===== config.mk =====
export PLATFORM = asap7
export DESIGN_NAME = gcn_aggregation_block
export DESIGN_NICKNAME = d
export VERILOG_FILES = /design/src/rtl/gcn_aggregation_block.sv
export SDC_FILE = /design/constraint.sdc
export NUM_CORES = 1
export LEC_CHECK = 0
export BUFFER_PORTS_ARGS = -buffer_cell BUFx2_ASAP7_75t_R
export CORE_MARGIN = 0.75
export CORE_UTILIZATION = 55
export CORNER = TC
export DETAILED_ROUTE_END_ITERATION = 8
export MAX_ROUTING_LAYER = M5
export PLACE_DENSITY = 0.74
export SYNTH_ARGS = -nofsm -noshare
export SYNTH_HDL_FRONTEND = slang
export SYNTH_SLANG_ARGS = --single-unit

===== constraint.sdc =====
# times in ps, capacitances in fF
create_clock -name clk -period 1050 [get_ports clk]
set_clock_uncertainty 5 [all_clocks]
set_input_delay 52.5 -clock clk [delete_from_list [all_inputs] [get_ports clk]]
set_output_delay 52.5 -clock clk [all_outputs]
set_load 0.5 [all_outputs]

===== src/rtl/gcn_aggregation_block.sv =====
// GCN aggregation stage: sums each node's FM*WM row with its COO neighbours' rows
// (self-loop included) and reports the per-node argmax class index.
module gcn_aggregation_block #(
    parameter int FEATURE_ROWS      = 6,
    parameter int WEIGHT_COLS       = 3,
    parameter int NUM_EDGES         = 6,
    parameter int COO_WIDTH         = 3,
    parameter int COO_ADDRESS_WIDTH = 3,
    parameter int DOT_PROD_WIDTH    = 16,
    parameter int MAX_ADDRESS_WIDTH = 2
) (
    input  logic                                               clk,
    input  logic                                               reset,
    input  logic                                               start,
    output logic [COO_ADDRESS_WIDTH-1:0]                       coo_address,
    input  logic [0:1][COO_WIDTH-1:0]                          coo_in,
    output logic [2:0]                                         read_row,
    input  logic [0:WEIGHT_COLS-1][DOT_PROD_WIDTH-1:0]         fm_wm_row_in,
    output logic [0:FEATURE_ROWS-1][MAX_ADDRESS_WIDTH-1:0]     max_addi_answer,
    output logic                                               done
);

    localparam int ROW_W = 3;
    localparam logic [ROW_W-1:0] LAST_ROW = ROW_W'(FEATURE_ROWS - 1);
    localparam logic [COO_ADDRESS_WIDTH-1:0] LAST_EDGE = COO_ADDRESS_WIDTH'(NUM_EDGES - 1);

    typedef enum logic [2:0] {
        S_IDLE, S_SELF, S_FETCH, S_ADD_A, S_ADD_B, S_ARGMAX, S_DONE
    } state_t;

    typedef logic [0:WEIGHT_COLS-1][DOT_PROD_WIDTH-1:0] row_t;

    state_t                                       r_state;
    state_t                                       w_state_next;
    logic [ROW_W-1:0]                             r_n;
    logic [COO_ADDRESS_WIDTH-1:0]                 r_e;
    logic [COO_WIDTH-1:0]                         r_src;
    logic [COO_WIDTH-1:0]                         r_dst;
    row_t                                         r_agg [FEATURE_ROWS];
    logic [0:FEATURE_ROWS-1][MAX_ADDRESS_WIDTH-1:0] r_ans;

    logic [ROW_W-1:0]             w_read_row;
    logic [COO_ADDRESS_WIDTH-1:0] w_coo_address;
    logic                         w_self_edge;
    logic                         w_last_edge;
    logic                         w_edge_ok;
    row_t                         w_cur_row;
    logic [DOT_PROD_WIDTH-1:0]    w_best_val;
    logic [MAX_ADDRESS_WIDTH-1:0] w_best_idx;

    assign w_self_edge = (r_src == r_dst);
    assign w_last_edge = (r_e == LAST_EDGE);
    // An edge naming a node outside the graph is consumed but contributes nothing.
    assign w_edge_ok   = ({1'b0, r_src} < (COO_WIDTH+1)'(FEATURE_ROWS)) &&
                         ({1'b0, r_dst} < (COO_WIDTH+1)'(FEATURE_ROWS));

    always_ff @(posedge clk) begin
        if (reset) begin
            r_state <= S_IDLE;
        end else begin
            r_state <= w_state_next;
        end
    end

    always_comb begin
        w_state_next  = r_state;
        w_read_row    = '0;
        w_coo_address = '0;
        case (r_state)
            S_IDLE: begin
                if (start) w_state_next = S_SELF;
            end
            S_SELF: begin
                w_read_row = r_n;
                if (r_n == LAST_ROW) w_state_next = S_FETCH;
            end
            S_FETCH: begin
                w_coo_address = r_e;
                w_state_next  = S_ADD_A;
            end
            S_ADD_A: begin
                w_read_row = ROW_W'(r_src);
                if (!w_self_edge)     w_state_next = S_ADD_B;
                else if (w_last_edge) w_state_next = S_ARGMAX;
                else                  w_state_next = S_FETCH;
            end
            S_ADD_B: begin
                w_read_row   = ROW_W'(r_dst);
                w_state_next = w_last_edge ? S_ARGMAX : S_FETCH;
            end
            S_ARGMAX: begin
                if (r_n == LAST_ROW) w_state_next = S_DONE;
            end
            S_DONE: begin
                if (!start) w_state_next = S_IDLE;
            end
            default: w_state_next = S_IDLE;
        endcase
    end

    always_ff @(posedge clk) begin
        if (reset) begin
            r_n   <= '0;
            r_e   <= '0;
            r_src <= '0;
            r_dst <= '0;
        end else begin
            case (r_state)
                S_IDLE: begin
                    r_n <= '0;
                    r_e <= '0;
                end
                S_SELF:   r_n <= (r_n == LAST_ROW) ? '0 : r_n + 1'b1;
                S_FETCH: begin
                    r_src <= coo_in[0];
                    r_dst <= coo_in[1];
                end
                S_ADD_A:  if (w_self_edge && !w_last_edge) r_e <= r_e + 1'b1;
                S_ADD_B:  if (!w_last_edge) r_e <= r_e + 1'b1;
                S_ARGMAX: r_n <= r_n + 1'b1;
                default: ;
            endcase
        end
    end

    // One accumulator row per node; ADD_A feeds dst from src's row, ADD_B the reverse.
    generate
        for (genvar gi = 0; gi < FEATURE_ROWS; gi++) begin : g_agg
            always_ff @(posedge clk) begin
                if (reset) begin
                    r_agg[gi] <= '0;
                end else if (r_state == S_SELF && r_n == ROW_W'(gi)) begin
                    r_agg[gi] <= fm_wm_row_in;
                end else if (w_edge_ok &&
                             ((r_state == S_ADD_A && r_dst == COO_WIDTH'(gi)) ||
                              (r_state == S_ADD_B && r_src == COO_WIDTH'(gi)))) begin
                    for (int c = 0; c < WEIGHT_COLS; c++) begin
                        r_agg[gi][c] <= r_agg[gi][c] + fm_wm_row_in[c];
                    end
                end
            end
        end
    endgenerate

    always_comb begin
        w_cur_row = '0;
        for (int i = 0; i < FEATURE_ROWS; i++) begin
            if (r_n == ROW_W'(i)) w_cur_row = r_agg[i];
        end
        // Strict compare keeps the lowest column on ties.
        w_best_val = w_cur_row[0];
        w_best_idx = '0;
        for (int c = 1; c < WEIGHT_COLS; c++) begin
            if (w_cur_row[c] > w_best_val) begin
                w_best_val = w_cur_row[c];
                w_best_idx = MAX_ADDRESS_WIDTH'(c);
            end
        end
    end

    always_ff @(posedge clk) begin
        if (reset) begin
            r_ans <= '0;
        end else if (r_state == S_ARGMAX) begin
            for (int i = 0; i < FEATURE_ROWS; i++) begin
                if (r_n == ROW_W'(i)) r_ans[i] <= w_best_idx;
            end
        end
    end

    assign read_row        = w_read_row;
    assign coo_address     = w_coo_address;
    assign max_addi_answer = r_ans;
    assign done            = (r_state == S_DONE);

endmodule


==> flow_summary.toml, run 1 <==
[run_status]
status = "finished, final reports clean"

[clock_network]
htree_levels = 1
clock_latency_ps = 98
cts_sinks = 315
cts_tree = "built"
cts-root-buf = "BUFx8"
cts_setup_buffers = 0
clockBufferDepth = 3
cts_resized = 0
ctsHoldBuffers = 18
cts.clk_slew.worst_paths_ps = 19
cts_inserted_buffers = 20

[place]
place_hpwl_mm = 7.15
placed_area_sq_um = 384
place.gp.congestion = 0.774
dp_worst_setup_slack_ps = 210
portBuffers = 75
placedCellCount = 3132

[floorplan]
io_pins = 76
fp.dieH_microns = 28.0
dieArea_sq_um = 786
num_rows = 98
die_x_microns = 28.0
coreArea_sq_um = 702
start_util = 0.552

[timing]
slew_headroom = 0.129
fmax_mhz = 1140
post-route-period-util = 0.833
setup_violations = 0
hold_viol = 0
slew_violations = 0
tightestPinTransition_ps = 279
grt_setup_unrepaired = "false"
period_minus_slack_ps = 875
timing.setup.tns_ps = 0
setup_ws_ps = 175

[global_route]
grt_max_degree = 75
grt_usage = 0.199
grt_pass1_wl_mm = 15.2
grt_overflow_total = 0
grt_pass1_vias = 26091

[drt]
dr.pass1.iters = 6
m4WireLength_mm = 1.60
wl_mm = 10.5
drc = 0
drtIter0Drc = 1175
wl_per_cell_microns = 3.29
wl_m3_mm = 5.10
m2Wirelength_mm = 3.46
ant_nets = 0
via_per_inst = 9.31
num_vias = 29655

[layout]
fillCellCount = 3477
final_nets = 3065
final_cell_area_sq_um = 395
diodes = 0
instances_no_fill = 3186
area_growth_pct = 1.83
fin_util = 0.562
drive_gt1_frac = 0.430

[yosys]
ys_top_cells_by_area = "DFFHQNx1, XNOR2x2, MAJx2"
yosys.area.top_type_share = 0.237
synth_top_cells_by_count = "INVx1, XNOR2x2, DFFHQNx1"
synthXorXnorAreaFrac = 0.161
post_synth_num_cell_types = 51
yosysSeqAreaShare = 0.237
yosys.area_share.simple = 0.0998
async_flop_share = 0
synth_comb_area_leader = "compound AO/OA/AOI/OAI gates"
ys_warn_count = 1
synth_compound_area_frac = 0.250
synth.cell_area_sq_um = 387
syn_nets = 3160
synth-seq-cells = 315
synth_most_common_cell = "INVx1"
yosys.area.top_type = "DFFHQNx1"
synth_area_per_cell_sq_um = 0.128
synthAdderAreaFrac = 0.147
synth_ff_type = "DFFHQNx1"
synth_cells = 3023

[setup_path]
crit_path_max_incr_delay_ps = 101
cp.depth = 15
cpMostUsedCell = "OA21x2"
arrival_ps = 953
start_kind = "flop"
cp_cell_sequence = "INVx2, OR3x1, OA222x2, OA21x2, XNOR2x2, AND4x1, AOI211x1, OA31x2, AND2x2, OA21x2, OA21x2, OR4x1, OA211x2, OA21x2, AO22x2"
cp_slowest_cell = "DFFHQNx2"
path_buf_inv = 1
end_kind = "flop"
reg2regPathDepth = 15
path_class = "reg2reg"
worst-path-max-fanout = 25
required_ps = 1128
cpLargestDelayFamily = "compound AO/OA/AOI/OAI gates"

[min_path]
holdPathStages = 2
worstHoldPathType = "in2reg"

[pwr]
powerDensity_nw_per_um2 = 5120
p_leak_nw = 367
peakVddDrop_uv = 3480

[flow_run]
drv_cap = 0
## placed cells by master (no fill, tap or decap), types with 80 or more instances in the layout
| master | count |
|---|---|
| BUFx2 | 96 |
| AND2x2 | 124 |
| AO222x2 | 116 |
| DFFHQNx1 | 312 |
| MAJx2 | 311 |
| AO32x1 | 117 |
| AO221x1 | 99 |
| INVx1 | 514 |
| FAx1 | 80 |
| AO21x1 | 136 |
| XNOR2x2 | 344 |
## per-stage QoR
stage / total power [mW] / hold slack [ps]
2_1_floorplan: 1.60 / 54.5
4_1_cts: 1.99 / 0.226
3_5_place_dp: 1.70 / 58.6
5_1_grt: 2.06 / 1.44
3_3_place_gp: 1.68 / 58.7
6_report: 2.02 / 3.37
## where the power goes
group	switching [mW]	internal, mW	total, mW
logic	0.646	0.562	1.21
clock network	0.140	0.164	0.304
registers	0.0636	0.444	0.508
## layer usage
metal | up-vias | global-route usage | share of wire
M3 | 2765 | 0.318 | 0.49
M4 | 308 | 0.0409 | 0.15
M7 | - | - | 0
M1 | 10214 | - | -
M2 | 16368 | 0.353 | 0.33
M5 | 0 | 0.0293 | 0.030
M6 | 0 | - | 0
## worst paths after layout
kind                                         from                               to  slack (ps)
hold / removal                   fm_wm_row_in[31]           r_agg[0][31]$_DFFE_PP_           3
setup / recovery              r_n[2]$_SDFFE_PP0P_  max_addi_answer[7]$_SDFFE_PP0P_         175
setup reg to reg              r_n[2]$_SDFFE_PP0P_  max_addi_answer[7]$_SDFFE_PP0P_         175
hold reg to reg   max_addi_answer[8]$_SDFFE_PP0P_  max_addi_answer[8]$_SDFFE_PP0P_          58
## cell type report
cell class / instances / area (sq um) / area share
Multi-Input combinational cell: 1956 / 255 / 0.646
Sequential cell: 315 / 91.9 / 0.233
Inverter: 518 / 22.7 / 0.0576
Timing Repair Buffer: 117 / 9.10 / 0.0231
Clock buffer: 31 / 8.14 / 0.0206
Tap cell: 246 / 7.17 / 0.0182
Clock inverter: 3 / 0.554 / 0.00140
## kinds of logic (layout without fill, tap and decap cells)
logic type	count (synthesis)	count (layout)
fa+ha+maj	391	391
compound gates	751	751
simple gates	426	426
xor+xnor	388	388
buf+inv	752	669
flops	315	315
## state kept, by name, indices dropped and copies added, names as in the netlist
signal,flops
max_addi_answer,12
r_src,3
r_e,3
r_agg,288
r_n,3
r_state,3
r_dst,3
No activity file was read; power rests on OpenSTA's default activity.
==> run 2: changes to the inputs <==
Settings changed: ABC_AREA from default to 1.
Clock period 1050 ps to 900 ps, I/O delays scaled along.
==> run 2 against run 1 <==
Critical path depth increased by 6. Final area grew 13%. Via count up 14%. Count of clock-buffer cells in the layout fell by 1. Hold slack improved by 0.66 ps. Sequential share of layout area fell by 2.6 points. Cell count grew 23%. Largest power group unchanged. Sequential power grew 15%. Routed wire length up 13%. Utilization is 0.79 points higher. Critical endpoint is now max_addi_answer[9]$_SDFFE_PP0P_. Register-to-register slack worse by 120 ps.
==> flow_summary.toml, run 2 <==
[run_status]
status = "finished, final reports clean"

[pwr]
seqPwrFrac = 0.233
comb_power_share = 0.625
power_switching_mw = 1.20
powerDensity_nw_per_um2 = 5640
p_int_mw = 1.31
clkPwrFrac = 0.142
p_leak_nw = 389
netSwitchingFraction = 0.479
peakVddDrop_uv = 3690

[drt]
num_vias = 33758
m2Wirelength_mm = 4.11
ant_nets = 0
wl_per_cell_microns = 3.02
via_per_inst = 8.59
dr.pass1.iters = 6
wl_mm = 11.9
drc = 0
wl_m3_mm = 5.62
m4WireLength_mm = 1.76
drtIter0Drc = 1019

[timing]
tightestPinTransition_ps = 218
period_minus_slack_ps = 841
slew_violations = 0
fmax_mhz = 1190
timing.setup.tns_ps = 0
hold_viol = 0
setup_violations = 0
post-route-period-util = 0.934
slew_headroom = 0.319
grt_setup_unrepaired = "false"

[yosys]
ys_warn_count = 1
async_flop_share = 0
synth_most_common_cell = "INVx1"
post_synth_num_cell_types = 44
ys_top_cells_by_area = "DFFHQNx1, NOR2x1, XOR2x2"
yosysSeqAreaShare = 0.212
synth-seq-cells = 315
synth_top_cells_by_count = "INVx1, NOR2x1, DFFHQNx1"
synth.cell_area_sq_um = 434
yosys.area.top_type_share = 0.212
synth_ff_type = "DFFHQNx1"
synth_area_per_cell_sq_um = 0.117
synth_cells = 3699
yosys.area.top_type = "DFFHQNx1"
syn_nets = 3836

[floorplan]
dieArea_sq_um = 875
num_rows = 103
coreArea_sq_um = 779
start_util = 0.556
io_pins = 76
die_x_microns = 29.6
fp.dieH_microns = 29.6

[layout]
diodes = 0
final_common_cell = "INVx1"
final_cell_mix = "INVx1, NOR2x1, DFFHQNx1, AO21x1, NAND2x1"
final_nets = 3793
drive_gt1_frac = 0.229
largest-register = "r_agg"
area_growth_pct = 2.50
largest_reg_flops = 288
fin_util = 0.570

[place]
place.gp.congestion = 0.728
place_hpwl_mm = 8.13
portBuffers = 75

[min_path]
hp-start = "fm_wm_row_in[47]"
worstHoldPathType = "in2reg"

[setup_path]
end_kind = "flop"
crit_start = "r_n[0]$_SDFFE_PP0P_"
path_class = "reg2reg"
worst-path-max-fanout = 27
arrival_ps = 920
start_kind = "flop"
required_ps = 980
reg2reg_from = "r_n[0]$_SDFFE_PP0P_"

[global_route]
grt_pass1_wl_mm = 17.1
grt_pass1_vias = 28702
grt_overflow_total = 0
grt_max_degree = 55
grt_usage = 0.209

[clock_network]
htree_levels = 1
cts_sinks = 315
clock_latency_ps = 100
cts_tree = "built"
cts-root-buf = "BUFx8"
clockBufferDepth = 3
cts_inserted_buffers = 21
cts_setup_buffers = 0
cts.clk_slew.worst_paths_ps = 18
cts_resized = 0

[flow_run]
drv_cap = 0
## run 2: logic make-up after synthesis
family	after synthesis	share of synthesized area
xor+xnor	291	0.108
flops	315	0.212
buf+inv	829	0.101
fa+ha+maj	100	0.0437
simple gates	1138	0.260
compound gates	1026	0.276
## run 2: final timing paths
path | end | slack (ps) | cells past startpoint
worst min register to register | r_agg[4][44]$_SDFFCE_PN0P_ | 53 | 1
worst max-delay path | max_addi_answer[9]$_SDFFE_PP0P_ | 59 | 21
worst max register to register | max_addi_answer[9]$_SDFFE_PP0P_ | 59 | 21
worst min-delay path | r_agg[3][47]$_DFFE_PP_ | 4 | 3
## run 2: stage by stage
step / total power, mW / hold WS, ps / instances / setup WS, ps / instance area (sq um)
after floorplan: 1.99 / 51.2 / 3699 / 280 / 434
after global placement: 2.13 / 52.9 / 3855 / 93.0 / 433
after detailed placement: 2.14 / 53.1 / 3855 / 81.8 / 433
after CTS: 2.49 / 0.127 / 3928 / 84.5 / 444
after global routing: 2.58 / 1.30 / 3928 / 39.9 / 444
final: 2.51 / 4.03 / 3928 / 59.3 / 444
## run 2: worst max-delay path, stage by stage (launching register included)
cell and delay (ps):
DFFHQNx1 105, INVx4 28, NAND2x2 44, NOR2x2 88
NAND2x1 42, NAND3x1 15, NOR2x1 33, XNOR2x2 44
NAND2x1 17, NOR2x1 24, AND2x4 27, AOI21x1 36
NOR2x2 62, NAND2x1 39, NAND2x1 15, XOR2x2 35
NOR2x1 14, NAND2x2 20, NOR3x2 22, AND2x2 28
OAI21x1 39, AOI21x1 17
## run 2: power by group through the flow
stage | sequential [mW] | combinational (mW) | clock [mW]
after floorplan | 0.584 | 1.40 | 0
after global placement | 0.598 | 1.53 | 0
after detailed placement | 0.598 | 1.54 | 0
after CTS | 0.584 | 1.55 | 0.355
after global routing | 0.588 | 1.62 | 0.366
final | 0.584 | 1.57 | 0.356
## run 2: area by class of cell
class                           count  area (sq um)
Inverter                          614          27.1
Tap cell                          258          7.52
Sequential cell                   315          91.9
Timing Repair Buffer              149          11.6
Clock inverter                      7         0.656
Multi-Input combinational cell   2555           298
Fill cell                        4259           335
Clock buffer                       30          7.84
## run 2: timing repair
action / in CTS / in global routing
hold buffers: 36 / 0
hold endpoints to repair: 99 / 0
setup endpoints to repair: 0 / 0
## run 2: layer usage
layer	share of wire	GRT usage	vias to the layer above
M6	0	-	0
M1	-	-	12177
M2	0.35	0.393	18420
M3	0.47	0.322	2923
M4	0.15	0.0333	238
M7	0	-	-
M5	0.031	0.0296	0
==> run 3: changes to the inputs <==
Clock period 900 ps to 945 ps, I/O delays scaled along.
==> run 3 against run 2 <==
Cell count is 0.38% lower. Count of clock-buffer cells in the layout increased by 1. Sequential power shrank 4.8%. Clock power shrank 2%. Setup slack improved by 35 ps. Hold slack lost 2.1 ps. Maximum frequency fell by 1.2%. Critical endpoint is now max_addi_answer[7]$_SDFFE_PP0P_. Largest cell class unchanged. Largest power group unchanged.
==> flow_summary.toml, run 3 (synthesis results as in run 2) <==
[setup_path]
cp_cell_sequence = "BUFx6f, NAND2x2, INVx4, NAND2x1, NAND3x1, NOR2x1, XNOR2x2, NAND2x2, NOR2x2, AND2x4, AOI21x1, NOR2x2, NAND2x1, NAND2x1, XOR2x2, NOR2x1, NAND2x2, NOR3x2, AND2x2, OAI21x1, AOI21x1"
arrival_ps = 932
path_buf_inv = 2
reg2reg_from = "r_n[2]$_SDFFE_PP0P_"
crit_path_max_incr_delay_ps = 104
required_ps = 1026
cp_slowest_cell = "NAND2x2"
end_kind = "flop"
cpLargestDelayFamily = "simple AND/OR/NAND/NOR gates"
start_kind = "flop"
worst-path-max-fanout = 35
path_class = "reg2reg"
crit_start = "r_n[2]$_SDFFE_PP0P_"

[timing]
post-route-period-util = 0.900
grt_setup_unrepaired = "false"
timing.setup.tns_ps = 0
period_minus_slack_ps = 851
slew_violations = 0
fmax_mhz = 1180
holdWs_ps = 1.98
slew_headroom = 0.306
tightestPinTransition_ps = 222
hold_viol = 0
setup_violations = 0

[flow_run]
drv_cap = 0

[place]
portBuffers = 75
place_hpwl_mm = 8.23
placedCellCount = 3854
place.gp.congestion = 0.720

[layout]
area_growth_pct = 2.37
final_nets = 3780
multi_input_area_sq_um = 298
fin_util = 0.570
drive_gt1_frac = 0.225
seqCellArea_sq_um = 91.9
fillCellCount = 4235
final_cell_mix = "INVx1, NOR2x1, DFFHQNx1, AO21x1, NAND2x1"
largest-register = "r_agg"
instances_no_fill = 3913
largest_reg_flops = 288
diodes = 0
final_common_cell = "INVx1"

[min_path]
hp-start = "fm_wm_row_in[1]"
worstHoldPathType = "in2reg"

[clock_network]
cts_inserted_buffers = 21
cts-root-buf = "BUFx8"
clock_latency_ps = 96
cts_resized = 0
cts.clk_slew.worst_paths_ps = 22
cts_setup_buffers = 0
clockBufferDepth = 3
ctsHoldBuffers = 24
cts_tree = "built"
htree_levels = 1
cts_sinks = 315

[pwr]
peakVddDrop_uv = 4650
powerDensity_nw_per_um2 = 5390
p_leak_nw = 388
power_mw = 2.39

[drt]
dr.pass1.iters = 4
drtIter0Drc = 1074
wl_per_cell_microns = 3.06
ant_nets = 0
wl_mm = 12.0
via_per_inst = 8.65
drc = 0
num_vias = 33830

[floorplan]
num_rows = 103
coreArea_sq_um = 779
fp.dieH_microns = 29.6
dieArea_sq_um = 875
io_pins = 76
die_x_microns = 29.6
start_util = 0.556

[run_status]
status = "finished, final reports clean"

[global_route]
grt_pass1_wl_mm = 17.2
grt_usage = 0.210
grt_pass1_vias = 28267
grt_overflow_total = 0
grt_max_degree = 48
[run 3: power breakdown]
| part | internal, mW | switching, mW | total [mW] |
|---|---|---|---|
| clock | 0.187 | 0.161 | 0.348 |
| combinational | 0.567 | 0.920 | 1.49 |
| sequential | 0.496 | 0.0596 | 0.556 |
[run 3: per-layer routing]
metal	wire (microns)	part of all wire	track usage	up-vias
M1	-	-	-	12147
M3	5710	0.48	0.326	2813
M6	0	0	-	0
M2	4260	0.36	0.400	18670
M7	0	0	-	-
M5	295	0.025	0.0247	0
M4	1710	0.14	0.0305	200
[run 3: final timing paths]
kind                                                         to  slack, ps  cells after the start
worst max-delay path            max_addi_answer[7]$_SDFFE_PP0P_         94                     21
worst min-delay path                  r_agg[4][1]$_SDFFCE_PN0P_          2                      2
worst max register to register  max_addi_answer[7]$_SDFFE_PP0P_         94                     21
worst min register to register            r_agg[1][6]$_DFFE_PP_         54                      1
[run 3: through the flow]
stage / cell area, sq um / setup WS [ps]
final: 444 / 94.2
after global routing: 444 / 81.8
after global placement: 433 / 134
after floorplan: 434 / 325
after detailed placement: 433 / 124
after CTS: 444 / 120
[run 3: area by class of cell]
cell class / count / share of cell area
inverter: 614 / 0.0610
timing repair buffer: 136 / 0.0239
tap: 258 / 0.0169
sequential: 315 / 0.207
clock buffer: 31 / 0.0187
multi-input combinational: 2555 / 0.671
clock inverter: 4 / 0.00141
